--- src/rtl/serial_subtractor_pkg.sv ---
// Shared types and helpers for the bit-serial subtractor.
package serial_sub_pkg;

    // FSM state encoding
    typedef enum logic [1:0] {
        ST_IDLE  = 2'd0,
        ST_SHIFT = 2'd1,
        ST_DONE  = 2'd2
    } state_e;

    // Ceiling log2, never below 1 so a counter always has at least one bit
    function automatic int unsigned clog2(input int unsigned value);
        int unsigned result;
        result = 0;
        while ((64'd1 << result) < 64'(value)) begin
            result = result + 1;
        end
        if (result == 0) begin
            result = 1;
        end
        return result;
    endfunction

endpackage

--- src/rtl/serial_subtractor_if.sv ---
// Start/busy/done handshake and operand/result bus of the bit-serial subtractor.
interface serial_subtractor_if #(
    parameter int unsigned WIDTH = 8
);

    logic             start;
    logic [WIDTH-1:0] a;
    logic [WIDTH-1:0] b;
    logic             busy;
    logic             done;
    logic [WIDTH-1:0] diff;
    logic             borrow_out;
    logic             overflow;

    // Controller side
    modport master (
        output start, a, b,
        input  busy, done, diff, borrow_out, overflow
    );

    // Subtractor side
    modport slave (
        input  start, a, b,
        output busy, done, diff, borrow_out, overflow
    );

endinterface

--- src/rtl/serial_subtractor_half_subtractor.sv ---
// One-bit half subtractor: diff = a - b without borrow in.
module half_subtractor (
    input  logic a,
    input  logic b,
    output logic diff,
    output logic borrow
);

    // Pure combinational cell
    always_comb begin
        diff   = a ^ b;
        borrow = ~a & b;
    end

endmodule

--- src/rtl/serial_subtractor.sv ---
// Bit-serial unsigned subtractor, LSB first, one bit per clock.
// Optional signed overflow flag enabled by macro SERIAL_SUB_SIGNED_OVF_EN; when undefined the
// overflow output is tied low.
module serial_subtractor
    import serial_sub_pkg::*;
#(
    parameter int unsigned WIDTH = 8
) (
    input logic           clk,
    input logic           rst_n,
    serial_subtractor_if.slave bus
);

    localparam int unsigned CNT_W = clog2(WIDTH);

    state_e           state_q, state_d;
    logic [WIDTH-1:0] a_sh_q;
    logic [WIDTH-1:0] b_sh_q;
    logic [WIDTH-1:0] sr_q;
    logic [WIDTH-1:0] diff_q;
    logic [CNT_W-1:0] cnt_q;
    logic             br_q;
    logic             borrow_q;

    logic             hs0_diff;
    logic             hs0_borrow;
    logic             hs1_borrow;
    logic             bit_diff;
    logic             bit_borrow;
    logic             last_bit;

    // Full-subtract cell: two half subtractors plus an OR of their borrows
    half_subtractor u_hs0 (
        .a      (a_sh_q[0]),
        .b      (b_sh_q[0]),
        .diff   (hs0_diff),
        .borrow (hs0_borrow)
    );

    half_subtractor u_hs1 (
        .a      (hs0_diff),
        .b      (br_q),
        .diff   (bit_diff),
        .borrow (hs1_borrow)
    );

    assign bit_borrow = hs0_borrow | hs1_borrow;
    assign last_bit   = (cnt_q == CNT_W'(WIDTH - 1));

    // State register
    always_ff @(posedge clk or negedge rst_n) begin
        if (!rst_n) begin
            state_q <= ST_IDLE;
        end else begin
            state_q <= state_d;
        end
    end

    // Next-state logic; start is only honoured in idle
    always_comb begin
        state_d = state_q;
        case (state_q)
            ST_IDLE:  if (bus.start) state_d = ST_SHIFT;
            ST_SHIFT: if (last_bit)  state_d = ST_DONE;
            ST_DONE:                 state_d = ST_IDLE;
            default:                 state_d = ST_IDLE;
        endcase
    end

    // Operand capture, serial shifting and result commit
    always_ff @(posedge clk or negedge rst_n) begin
        if (!rst_n) begin
            a_sh_q   <= '0;
            b_sh_q   <= '0;
            sr_q     <= '0;
            diff_q   <= '0;
            cnt_q    <= '0;
            br_q     <= 1'b0;
            borrow_q <= 1'b0;
        end else begin
            case (state_q)
                ST_IDLE: begin
                    if (bus.start) begin
                        a_sh_q <= bus.a;
                        b_sh_q <= bus.b;
                        br_q   <= 1'b0;
                        cnt_q  <= '0;
                    end
                end
                ST_SHIFT: begin
                    a_sh_q <= {1'b0, a_sh_q[WIDTH-1:1]};
                    b_sh_q <= {1'b0, b_sh_q[WIDTH-1:1]};
                    sr_q   <= {bit_diff, sr_q[WIDTH-1:1]};
                    br_q   <= bit_borrow;
                    cnt_q  <= cnt_q + CNT_W'(1);
                    // The bit computed on the last edge is the MSB of the result
                    if (last_bit) begin
                        diff_q   <= {bit_diff, sr_q[WIDTH-1:1]};
                        borrow_q <= bit_borrow;
                    end
                end
                default: ;
            endcase
        end
    end

`ifdef SERIAL_SUB_SIGNED_OVF_EN
    logic a_msb_q;
    logic b_msb_q;
    logic ovf_q;

    // Capture operand sign bits at start; derive signed overflow at commit
    always_ff @(posedge clk or negedge rst_n) begin
        if (!rst_n) begin
            a_msb_q <= 1'b0;
            b_msb_q <= 1'b0;
            ovf_q   <= 1'b0;
        end else begin
            if (state_q == ST_IDLE && bus.start) begin
                a_msb_q <= bus.a[WIDTH-1];
                b_msb_q <= bus.b[WIDTH-1];
            end
            if (state_q == ST_SHIFT && last_bit) begin
                ovf_q <= (a_msb_q != b_msb_q) && (bit_diff != a_msb_q);
            end
        end
    end
`endif

    // Output drive
    always_comb begin
        bus.busy       = (state_q != ST_IDLE);
        bus.done       = (state_q == ST_DONE);
        bus.diff       = diff_q;
        bus.borrow_out = borrow_q;
`ifdef SERIAL_SUB_SIGNED_OVF_EN
        bus.overflow   = ovf_q;
`else
        bus.overflow   = 1'b0;
`endif
    end

endmodule

--- src/flat_wrapper.sv ---
// flat-port wrapper written by rule: the top's interface ports become plain ports
module serial_subtractor_flat import serial_sub_pkg::*;
#(
    parameter int unsigned WIDTH = 8
)
  (clk, rst_n, bus_start, bus_a, bus_b, bus_busy, bus_done, bus_diff, bus_borrow_out, bus_overflow);
  serial_subtractor_if #(.WIDTH(WIDTH)) bus_i ();
  input logic clk;
  input logic rst_n;
  input wire logic [$bits(bus_i.start)-1:0] bus_start;
  input wire logic [$bits(bus_i.a)-1:0] bus_a;
  input wire logic [$bits(bus_i.b)-1:0] bus_b;
  output wire logic [$bits(bus_i.busy)-1:0] bus_busy;
  output wire logic [$bits(bus_i.done)-1:0] bus_done;
  output wire logic [$bits(bus_i.diff)-1:0] bus_diff;
  output wire logic [$bits(bus_i.borrow_out)-1:0] bus_borrow_out;
  output wire logic [$bits(bus_i.overflow)-1:0] bus_overflow;
  assign bus_i.start = bus_start;
  assign bus_i.a = bus_a;
  assign bus_i.b = bus_b;
  assign bus_busy = bus_i.busy;
  assign bus_done = bus_i.done;
  assign bus_diff = bus_i.diff;
  assign bus_borrow_out = bus_i.borrow_out;
  assign bus_overflow = bus_i.overflow;
  serial_subtractor #(.WIDTH(WIDTH)) u_core (.clk(clk), .rst_n(rst_n), .bus(bus_i));
endmodule
--- config.mk ---
export PLATFORM = ihp-sg13g2
export DESIGN_NAME = serial_subtractor_flat
export DESIGN_NICKNAME = d
export VERILOG_FILES = /design/src/rtl/serial_subtractor_pkg.sv /design/src/rtl/serial_subtractor_if.sv /design/src/rtl/serial_subtractor_half_subtractor.sv /design/src/rtl/serial_subtractor.sv /design/src/flat_wrapper.sv
export SDC_FILE = /design/constraint.sdc
export NUM_CORES = 1
export LEC_CHECK = 0
export ABC_AREA = 1
export BUFFER_PORTS_ARGS = -buffer_cell sg13g2_buf_2
export CAP_MARGIN = 10
export CORE_MARGIN = 24
export CORE_UTILIZATION = 56
export CTS_BUF_LIST = sg13g2_buf_8
export DETAILED_ROUTE_END_ITERATION = 10
export HOLD_SLACK_MARGIN = 0.03
export PLACE_DENSITY_LB_ADDON = 0.08
export SYNTH_ARGS = -nofsm -noshare
export SYNTH_HDL_FRONTEND = slang
export SYNTH_SLANG_ARGS = --single-unit
--- constraint.sdc ---
create_clock -name clk -period 1 [get_ports clk]
set_input_delay 0.2 -clock clk [delete_from_list [all_inputs] [get_ports clk]]
set_output_delay 0.2 -clock clk [all_outputs]
set_load 0.005 [all_outputs]
==> results of run 1 <==
==> what timing repair did <==
item,CTS,global route
endpoints found under the setup margin,0,7
hold buffers,0,0
setup buffers,0,6
gates resized for setup,0,1
==> synthesized netlist by cell type <==
| cell | instances | area, um2 |
|---|---|---|
| buf_2 | 4 | 36.3 |
| dfrbpq_1 | 38 | 1860 |
| o21ai_1 | 17 | 154 |
| nor2_1 | 21 | 152 |
| buf_1 | 5 | 36.3 |
| buf_4 | 1 | 14.5 |
| tielo | 1 | 7.26 |
| nand2_2 | 3 | 32.7 |
| nand3_1 | 4 | 36.3 |
| nand2_1 | 44 | 319 |
| inv_1 | 17 | 92.5 |
| inv_4 | 1 | 10.9 |
| inv_2 | 1 | 7.26 |
| nor2b_1 | 1 | 9.07 |
| a21oi_1 | 32 | 290 |
==> power by group through the flow <==
stage	Clock (uW)	Sequential [uW]	Combinational, uW
final	1050	3310	1510
after global routing	1130	3360	1740
after CTS	1070	3310	1470
after detailed placement	0	3320	1460
after global placement	0	3300	1400
after floorplan	0	3270	978
==> sequential cells by signal (all words and copies together), names as in the netlist <==
name                   count
u_core.a_sh_q              8
u_core.b_sh_q              8
u_core.bus.diff            8
u_core.sr_q                7
u_core.br_q                1
u_core.state_q             2
u_core.cnt_q               3
u_core.bus.borrow_out      1
==> worst reg2reg max path: stages (launching register included) <==
cell and delay (ps):
dfrbpq_1 240, nand2_2 120, buf_1 140, buf_1 160, o21ai_1 110
==> metrics by stage <==
| stage | worst slack (ps) | setup TNS (ps) |
|---|---|---|
| final | 76.2 | 0 |
| after global routing | -4.63 | -4.63 |
| after CTS | 59.2 | 0 |
| after detailed placement | 82.0 | 0 |
| after global placement | 107 | 0 |
| after floorplan | 183 | 0 |
==> cells by family (layout without fill, tap and decap cells) <==
group,Yosys count,in the layout,synth area share [%]
buffers and inverters,29,88,6.46
AO/OA/AOI/OAI,49,49,14.5
other,1,1,0.237
AND/OR/NAND/NOR,73,73,18.0
flip-flops,38,38,60.8
==> layout make-up <==
class	count	share of cell area (%)
flip-flops and latches	38	50.6
multi-input cells	122	27.0
repair buffers	58	13.1
clock buffers	9	5.77
inverters	19	3.01
clock inverters	2	0.296
tie cells	1	0.197
==> final timing paths <==
path / endpoint / slack, ps / cells after the start
min: u_core.a_sh_q[7] / 210 / 3
max in group asynchronous: u_core.a_sh_q[7] / 460 / 2
min in group asynchronous: u_core.b_sh_q[1] / 250 / 1
max reg2reg: u_core.sr_q[4] / 90 / 4
max: bus_busy / 80 / 4
min reg2reg: u_core.bus.diff[5] / 290 / 2
==> routing by layer <==
layer   vias to the layer above  track usage, %
Metal1                      751               -
Metal2                      628            12.6
Metal3                       23            8.72
Metal4                        0               0
Metal5                        -               0
==> impl_metrics.py, run 1 <==
metrics = {
    "global_routing": {
        "antenna_found_initial": 0,
        "first_global_vias": 1423,
        "gr-usage-all-layers_pct": 5.21,
        "grt_overflow": 0,
        "grt_max_degree": 9,
        "grt_pass1_wl_mm": 8.43,
    },
    "route": {
        "drt-pass1-iter-count": 4,
        "drt_iter0_markers": 108,
        "wl_metal2_mm": 2.73,
        "drc_errors": 0,
        "wl_metal3_mm": 2.46,
        "highest_layer": "Metal4",
        "drt.antenna.violating_nets": 0,
        "wirelength_mm": 5.26,
        "wire_per_inst_um": 21.1,
        "wl_metal4_um": 70,
        "via_per_inst": 5.63,
        "vias": 1402,
    },
    "finish": {
        "final_nets": 268,
        "areaGrowthSynthToFinish_pct": 20.2,
        "fin_util_pct": 73.1,
        "diodes": 0,
        "multiInputGateArea_um2": 994,
        "final_common_cell": "nand2_1",
        "fin_cells": 249,
        "drive_gt1_share_pct": 18.9,
        "fillerInstances": 239,
        "stdcell_area_mm2": 0.00368,
        "regArea_mm2": 0.00186,
        "mostFrequentLayoutCells": "nand2_1, dfrbpq_1, buf_2, a21oi_1, buf_1",
    },
    "clock_network": {
        "root_buffer": "buf_8",
        "cts_sinks": 38,
        "cts_max_path_buffers": 2,
        "cts_tree": "built",
        "clock_latency_ps": 160,
        "clk_pin_slew_ps": 30,
        "numCtsBuffers": 9,
        "htreeDepth": 3,
    },
    "worst_setup_path": {
        "cpMaxStageDelayCell": "dfrbpq_1",
        "timing.critical_path.cells": "buf_1 > inv_1 > nand2_1 > buf_2",
        "crit_path_end_kind": "output pin",
        "crit_fanout": 5,
        "arrival_ps": 720,
        "required_ps": 800,
        "crit_family": "buffers and inverters",
        "slowest_delay_ps": 240,
        "path_class": "reg -> out",
        "r2r-start": "u_core.state_q[0]",
        "start_kind": "register",
        "worstSetupStartpoint": "u_core.state_q[0]",
        "path_buf_inv": 3,
    },
    "timing": {
        "slew_violations": 0,
        "max_slew_margin_pct": 90.9,
        "period_needed_ps": 924,
        "setup-violations-final": 0,
        "finalCritPeriodShare_pct": 92.4,
        "hold_violations": 0,
        "tightest_slew_ps": 229,
        "clock.fmax_mhz": 1080,
        "fanout_violations": 0,
        "holdWs_ps": 212,
        "finalClockSkew_ps": 2.77,
    },
    "min_path": {
        "hold_start": "bus_a[7]",
        "worst_hold_path_type": "in -> reg",
    },
    "synth": {
        "yosys_warnings": 1,
        "synth_cell_types": 15,
        "syn_area_mm2": 0.00306,
        "netlist_instances": 190,
        "ys_ff_latch": 38,
        "ys_seq_area_share_pct": 60.8,
        "syn_area_per_cell_um2": 16.1,
        "syn_nets": 209,
    },
    "pwr": {
        "clkPwrFrac_pct": 17.9,
        "p_switching_uw": 1510,
        "seq_power_share_pct": 56.4,
        "p_total_uw": 5860,
        "pwr_density_cell_mw_per_mm2": 1590,
        "p_leak_uw": 0.106,
        "combPwrFrac_pct": 25.7,
        "peakVddDrop_uv": 18500,
        "p_int_uw": 4350,
        "switching_share_pct": 25.7,
    },
    "place": {
        "placed_cell_area_mm2": 0.00341,
        "port_buffers": 29,
        "dp_cells": 232,
        "routabilityCongestion": 0.473,
        "dp_hpwl_mm": 4.07,
    },
    "floorplan": {
        "start_util_pct": 60.9,
        "core_mm2": 0.00503,
        "die_y_um": 122,
        "n_tap_cell": 0,
        "rows": 18,
        "dieArea_mm2": 0.0149,
        "io_pins": 31,
        "die_x_um": 122,
    },
    "status": {
        "status": "finished clean",
    },
    "flow_run": {
        "drv_cap": 0,
    },
}
(Power assumes the default switching activity.)
==> run 2: changes to the inputs <==
ABC_AREA = default   (was 1)
CORE_UTILIZATION = 57   (was 56)
==> run 2 against run 1 <==
Clock skew grew 0.94 ps. Synthesized area grew 4.0%. Clock-buffer cell count is the same. Core utilization shrank 3.8 points. Worst setup slack lost 45 ps. Total power grew 2.4%. Critical path type unchanged.
==> impl_metrics.py, run 2 <==
metrics = {
    "status": {
        "status": "finished clean",
    },
    "worst_setup_path": {
        "slowest_delay_ps": 200,
        "crit_path_end_kind": "output pin",
        "r2r-start": "u_core.state_q[1]",
        "required_ps": 800,
        "cp_common_cell": "buf_2",
        "arrival_ps": 770,
        "cpMaxStageDelayCell": "dfrbpq_1",
        "reg2reg_depth": 4,
        "crit_fanout": 8,
        "timing.critical_path.cells": "buf_4 > buf_2 > nor2b_1 > buf_2",
        "path_class": "reg -> out",
        "worstSetupStartpoint": "u_core.state_q[1]",
        "start_kind": "register",
    },
    "finish": {
        "final_nets": 199,
        "mostFrequentLayoutCells": "mux2_1, dfrbpq_1, buf_2, o21ai_1, buf_8",
        "drive_gt1_share_pct": 28.3,
        "fillerInstances": 233,
        "areaGrowthSynthToFinish_pct": 16.3,
        "final_common_cell": "mux2_1",
        "diodes": 0,
    },
    "synth": {
        "ys_ff_latch": 38,
        "synthMostInstantiatedCell": "mux2_1",
        "synth_top_area_share_pct": 58.5,
        "syn_nets": 149,
        "yosysTopAreaCell": "dfrbpq_1",
        "synth_cell_types": 21,
        "ys_seq_area_share_pct": 58.5,
        "netlist_instances": 130,
        "synthTopCellsByCount": "mux2_1, dfrbpq_1, o21ai_1",
        "yosys_warnings": 1,
        "syn_area_mm2": 0.00318,
        "synth_area_leaders": "dfrbpq_1, mux2_1, buf_8",
        "synth_flop_cell": "dfrbpq_1",
        "syn_area_per_cell_um2": 24.5,
    },
    "place": {
        "port_buffers": 29,
        "routabilityCongestion": 0.508,
        "dp_hpwl_mm": 3.80,
    },
    "timing": {
        "finalClockSkew_ps": 3.71,
        "hold_violations": 0,
        "tightest_slew_ps": 226,
        "slew_violations": 0,
        "period_needed_ps": 969,
        "clock.fmax_mhz": 1030,
        "max_slew_margin_pct": 91.0,
        "fanout_violations": 0,
        "setup-violations-final": 0,
        "tns_ps": 0,
        "finalCritPeriodShare_pct": 96.9,
    },
    "clock_network": {
        "htreeDepth": 3,
        "cts_sinks": 38,
        "clk_pin_slew_ps": 30,
        "numCtsBuffers": 9,
        "root_buffer": "buf_8",
        "cts_tree": "built",
        "clock_latency_ps": 170,
        "cts_max_path_buffers": 2,
    },
    "min_path": {
        "worst_hold_path_type": "in -> async",
    },
    "floorplan": {
        "dieArea_mm2": 0.0151,
        "start_util_pct": 59.6,
        "rows": 19,
        "die_x_um": 123,
        "n_tap_cell": 0,
        "die_y_um": 123,
        "core_mm2": 0.00534,
        "io_pins": 31,
    },
    "route": {
        "drt-pass1-iter-count": 4,
        "wl_metal3_mm": 2.24,
        "wirelength_mm": 4.98,
        "drc_errors": 0,
        "highest_layer": "Metal4",
        "wl_metal2_mm": 2.73,
        "wire_per_inst_um": 27.7,
        "wl_metal4_um": 9,
        "vias": 1076,
        "via_per_inst": 5.98,
        "drt.antenna.violating_nets": 0,
        "drt_iter0_markers": 38,
    },
    "global_routing": {
        "gr-usage-all-layers_pct": 4.81,
        "grt_overflow": 0,
        "grt_max_degree": 9,
        "antenna_found_initial": 0,
        "first_global_vias": 1167,
        "grt_pass1_wl_mm": 7.81,
    },
    "flow_run": {
        "drv_cap": 0,
    },
    "pwr": {
        "pwr_density_cell_mw_per_mm2": 1620,
        "peakVddDrop_uv": 13000,
        "p_leak_uw": 0.131,
        "p_total_uw": 6000,
    },
}
==> run 2: cell types whose count changed after synthesis, moves of 4 or more <==
cell	delta
nor2_1	-20
or2_1	+4
a21oi_1	-30
nand3_1	-4
inv_1	-13
buf_2	-4
mux2_1	+45
buf_8	+5
nand2_1	-41
o21ai_1	-7
==> run 2: cells by family after synthesis <==
logic type                count (synthesis)  share of synthesized area (%)
other                                     1                          0.228
xor gates and xnor gates                  2                          0.912
AOI/OAI and AO/OA                        15                           4.50
and+or+nand+nor                          17                           4.96
muxes                                    45                           25.6
buffers and inverters                    12                           5.30
DFF                                      38                           58.5
==> run 2: repair_timing <==
item                       CTS  global route
resized for setup            1             3
setup endpoints to repair    2             3
hold buffers                 0             0
setup buffers                0             0
==> run 2: worst paths after layout <==
check / endpoint / slack (ps)
hold reg to reg: u_core.a_sh_q[7] / 310
setup reg to reg: u_core.bus.diff[5] / 80
max in group asynchronous: u_core.br_q / 430
hold / removal: u_core.cnt_q[1] / 250
min in group clk: u_core.a_sh_q[7] / 260
setup / recovery: bus_done / 30
==> run 2: layer usage <==
metal / global-route usage, % / vias to the layer above
Metal1: - / 584
Metal3: 7.60 / 4
Metal2: 12.2 / 488
Metal5: 0 / -
Metal4: 0 / 0
==> run 2: cell type report <==
class / count / area, um2 / share of cell area, %
Clock inverter: 2 / 10.9 / 0.294
Multi-Input combinational cell: 79 / 1150 / 31.1
Sequential cell: 38 / 1860 / 50.3
Clock buffer: 9 / 212 / 5.73
Inverter: 4 / 21.8 / 0.588
Timing Repair Buffer: 47 / 437 / 11.8
Tie cell: 1 / 7.26 / 0.196
==> run 2: stage by stage <==
stage / instances / area (um2) / utilization [%] / hold WS, ps / setup slack (ps)
2_1_floorplan: 130 / 3180 / - / 279 / 108
3_3_place_gp: 169 / 3470 / 64.9 / 301 / 68.3
3_5_place_dp: 169 / 3470 / 64.9 / 304 / 61.6
4_1_cts: 180 / 3690 / 69.1 / 252 / 3.05
5_1_grt: 180 / 3700 / 69.3 / 257 / -19.6
6_report: 180 / 3700 / 69.3 / 254 / 31.4
==> run 2: power by group <==
part           internal [uW]  switching [uW]
combinational           1040             572
sequential              3050             294
clock                    665             382
==> run 2: critical path: cells and delay by family, from the launching register on <==
| family | cells | cell delay (ps) |
|---|---|---|
| buf+inv | 3 | 310 |
| flops | 1 | 200 |
| simple gates | 1 | 100 |
==> run 3: changes to the inputs <==
--- a/config.mk
+++ b/config.mk
@@ -10,4 +10,4 @@
 export CORE_MARGIN = 24
-export CORE_UTILIZATION = 57
-export CTS_BUF_LIST = sg13g2_buf_8
+export CORE_UTILIZATION = 55
+export CTS_BUF_LIST = sg13g2_buf_8 sg13g2_buf_16
 export DETAILED_ROUTE_END_ITERATION = 10
==> constraint.sdc (replaced) <==
create_clock -name clk -period 1 [get_ports clk]
set_input_delay 0.1 -clock clk [delete_from_list [all_inputs] [get_ports clk]]
set_output_delay 0.1 -clock clk [all_outputs]
set_load 0.005 [all_outputs]
==> run 3 against run 2 <==
Final cell count grew 1.1%. Register-to-register slack is essentially flat. Clock skew shrank 1.5 ps. Maximum frequency grew 4.4%.
==> impl_metrics.py, run 3 (synthesized netlist as in run 2, its figures left out) <==
metrics = {
    "route": {
        "drt_iter0_markers": 68,
        "wirelength_mm": 4.94,
        "drc_errors": 0,
        "drt-pass1-iter-count": 4,
        "via_per_inst": 5.91,
        "vias": 1075,
        "wire_per_inst_um": 27.1,
        "drt.antenna.violating_nets": 0,
    },
    "pwr": {
        "p_leak_uw": 0.134,
        "pwr_density_cell_mw_per_mm2": 1620,
        "p_total_uw": 6060,
        "peakVddDrop_uv": 38700,
    },
    "floorplan": {
        "core_mm2": 0.00545,
        "rows": 19,
        "start_util_pct": 58.5,
        "dieArea_mm2": 0.0154,
        "io_pins": 31,
        "die_x_um": 124,
        "die_y_um": 124,
        "n_tap_cell": 0,
    },
    "worst_setup_path": {
        "path_class": "reg -> reg",
        "reg2reg_slack_ps": 70,
        "required_ps": 1050,
        "cpMaxStageDelayCell": "dfrbpq_1",
        "slowest_delay_ps": 200,
        "reg2reg_depth": 4,
        "rr_endpoint": "u_core.bus.diff[7]",
        "crit_fanout": 5,
        "crit_path_end_kind": "register",
        "arrival_ps": 970,
        "timing.critical_path.cells": "nand2b_1 > nor3_2 > buf_2 > mux2_1",
        "start_kind": "register",
        "r2r-start": "u_core.state_q[0]",
        "crit_family": "simple AND/OR/NAND/NOR gates",
        "path_buf_inv": 1,
    },
    "clock_network": {
        "htreeDepth": 3,
        "root_buffer": "buf_8",
        "clock_latency_ps": 170,
        "ctsHoldBuffers": 0,
        "numCtsBuffers": 9,
        "cts_max_path_buffers": 2,
        "cts_sinks": 38,
        "clk_pin_slew_ps": 30,
        "cts_tree": "built",
    },
    "finish": {
        "mostFrequentLayoutCells": "mux2_1, dfrbpq_1, buf_2, buf_8, o21ai_1",
        "regArea_mm2": 0.00186,
        "fillerInstances": 249,
        "final_nets": 201,
        "areaGrowthSynthToFinish_pct": 17.6,
        "drive_gt1_share_pct": 28.6,
        "stdcell_area_mm2": 0.00374,
        "multiInputGateArea_mm2": 0.00115,
        "final_common_cell": "mux2_1",
        "diodes": 0,
    },
    "timing": {
        "holdWs_ps": 163,
        "hold_violations": 0,
        "fanout_violations": 0,
        "clock.fmax_mhz": 1080,
        "tightest_slew_ps": 229,
        "max_slew_margin_pct": 90.9,
        "tns_ps": 0,
        "rsz0062_at_grt": "no",
        "worst_slack_ps": 72.2,
        "setup-violations-final": 0,
        "finalCritPeriodShare_pct": 92.8,
        "period_needed_ps": 928,
        "slew_violations": 0,
        "finalClockSkew_ps": 2.17,
    },
    "global_routing": {
        "grt_overflow": 0,
        "gr-usage-all-layers_pct": 4.65,
        "antenna_found_initial": 0,
        "first_global_vias": 1150,
        "grt_max_degree": 9,
        "grt_pass1_wl_mm": 7.75,
    },
    "min_path": {
        "worst_hold_path_type": "in -> reg",
        "hold_start": "bus_b[7]",
        "holdPathStages": 3,
        "whs_endpoint": "u_core.b_sh_q[7]",
    },
    "place": {
        "routabilityCongestion": 0.513,
        "placed_cell_area_mm2": 0.00350,
        "dp_slack_ps": 23.3,
        "dp_hpwl_mm": 3.87,
        "port_buffers": 29,
    },
    "flow_run": {
        "drv_cap": 0,
    },
    "status": {
        "status": "finished clean",
    },
}
-- run 3: worst max-delay path by stage --
stage                            startpoint                 end  slack, ps  depth (start not counted)
after global placement    u_core.state_q[1]    u_core.b_sh_q[1]         60                          4
final                     u_core.state_q[0]  u_core.bus.diff[7]         70                          4
after detailed placement  u_core.state_q[1]    u_core.a_sh_q[5]         20                          4
after CTS                 u_core.state_q[1]    u_core.a_sh_q[5]         20                          4
after floorplan           u_core.state_q[0]  u_core.bus.diff[7]        110                          5
after global routing      u_core.state_q[0]    u_core.a_sh_q[0]         10                          5
-- run 3: stage by stage --
| stage | utilization [%] | cells |
|---|---|---|
| floorplan | - | 130 |
| global placement | 64.3 | 170 |
| finish | 68.8 | 182 |
| CTS | 68.4 | 181 |
| global route | 68.8 | 182 |
| detailed placement | 64.3 | 170 |
-- run 3: final cells by class --
cell class | instances | area share [%]
clock buffer | 9 | 5.67
clock inverter | 2 | 0.291
inverter | 4 | 0.581
multi-input combinational | 79 | 30.7
sequential | 38 | 49.7
tie | 1 | 0.194
timing repair buffer | 49 | 12.9
-- run 3: timing repair --
| action | in CTS | in global routing |
|---|---|---|
| pin swaps | 0 | 1 |
| setup buffers | 0 | 1 |
| setup endpoints to repair | 1 | 22 |
| gates cloned | 0 | 0 |
| gates resized for setup | 1 | 5 |
-- run 3: worst register-to-register path, stage delays in order, from the launching register on --
cell and delay, ps:
dfrbpq_1 200, nand2b_1 130, nor3_2 150, buf_2 150, mux2_1 170
-- run 3: layer usage --
layer / global-route usage, % / routed length (um) / vias to the layer above
Metal3: 7.48 / 2120 / 13
Metal5: 0 / 0 / -
Metal2: 11.6 / 2780 / 470
Metal4: 0 / 39 / 0
Metal1: - / - / 592
-- run 3: report_power, final --
part	total, uW	internal, uW	switching [uW]
clock network	1050	665	386
registers	3320	3040	274
logic	1690	1100	588
total	6060	4810	1250
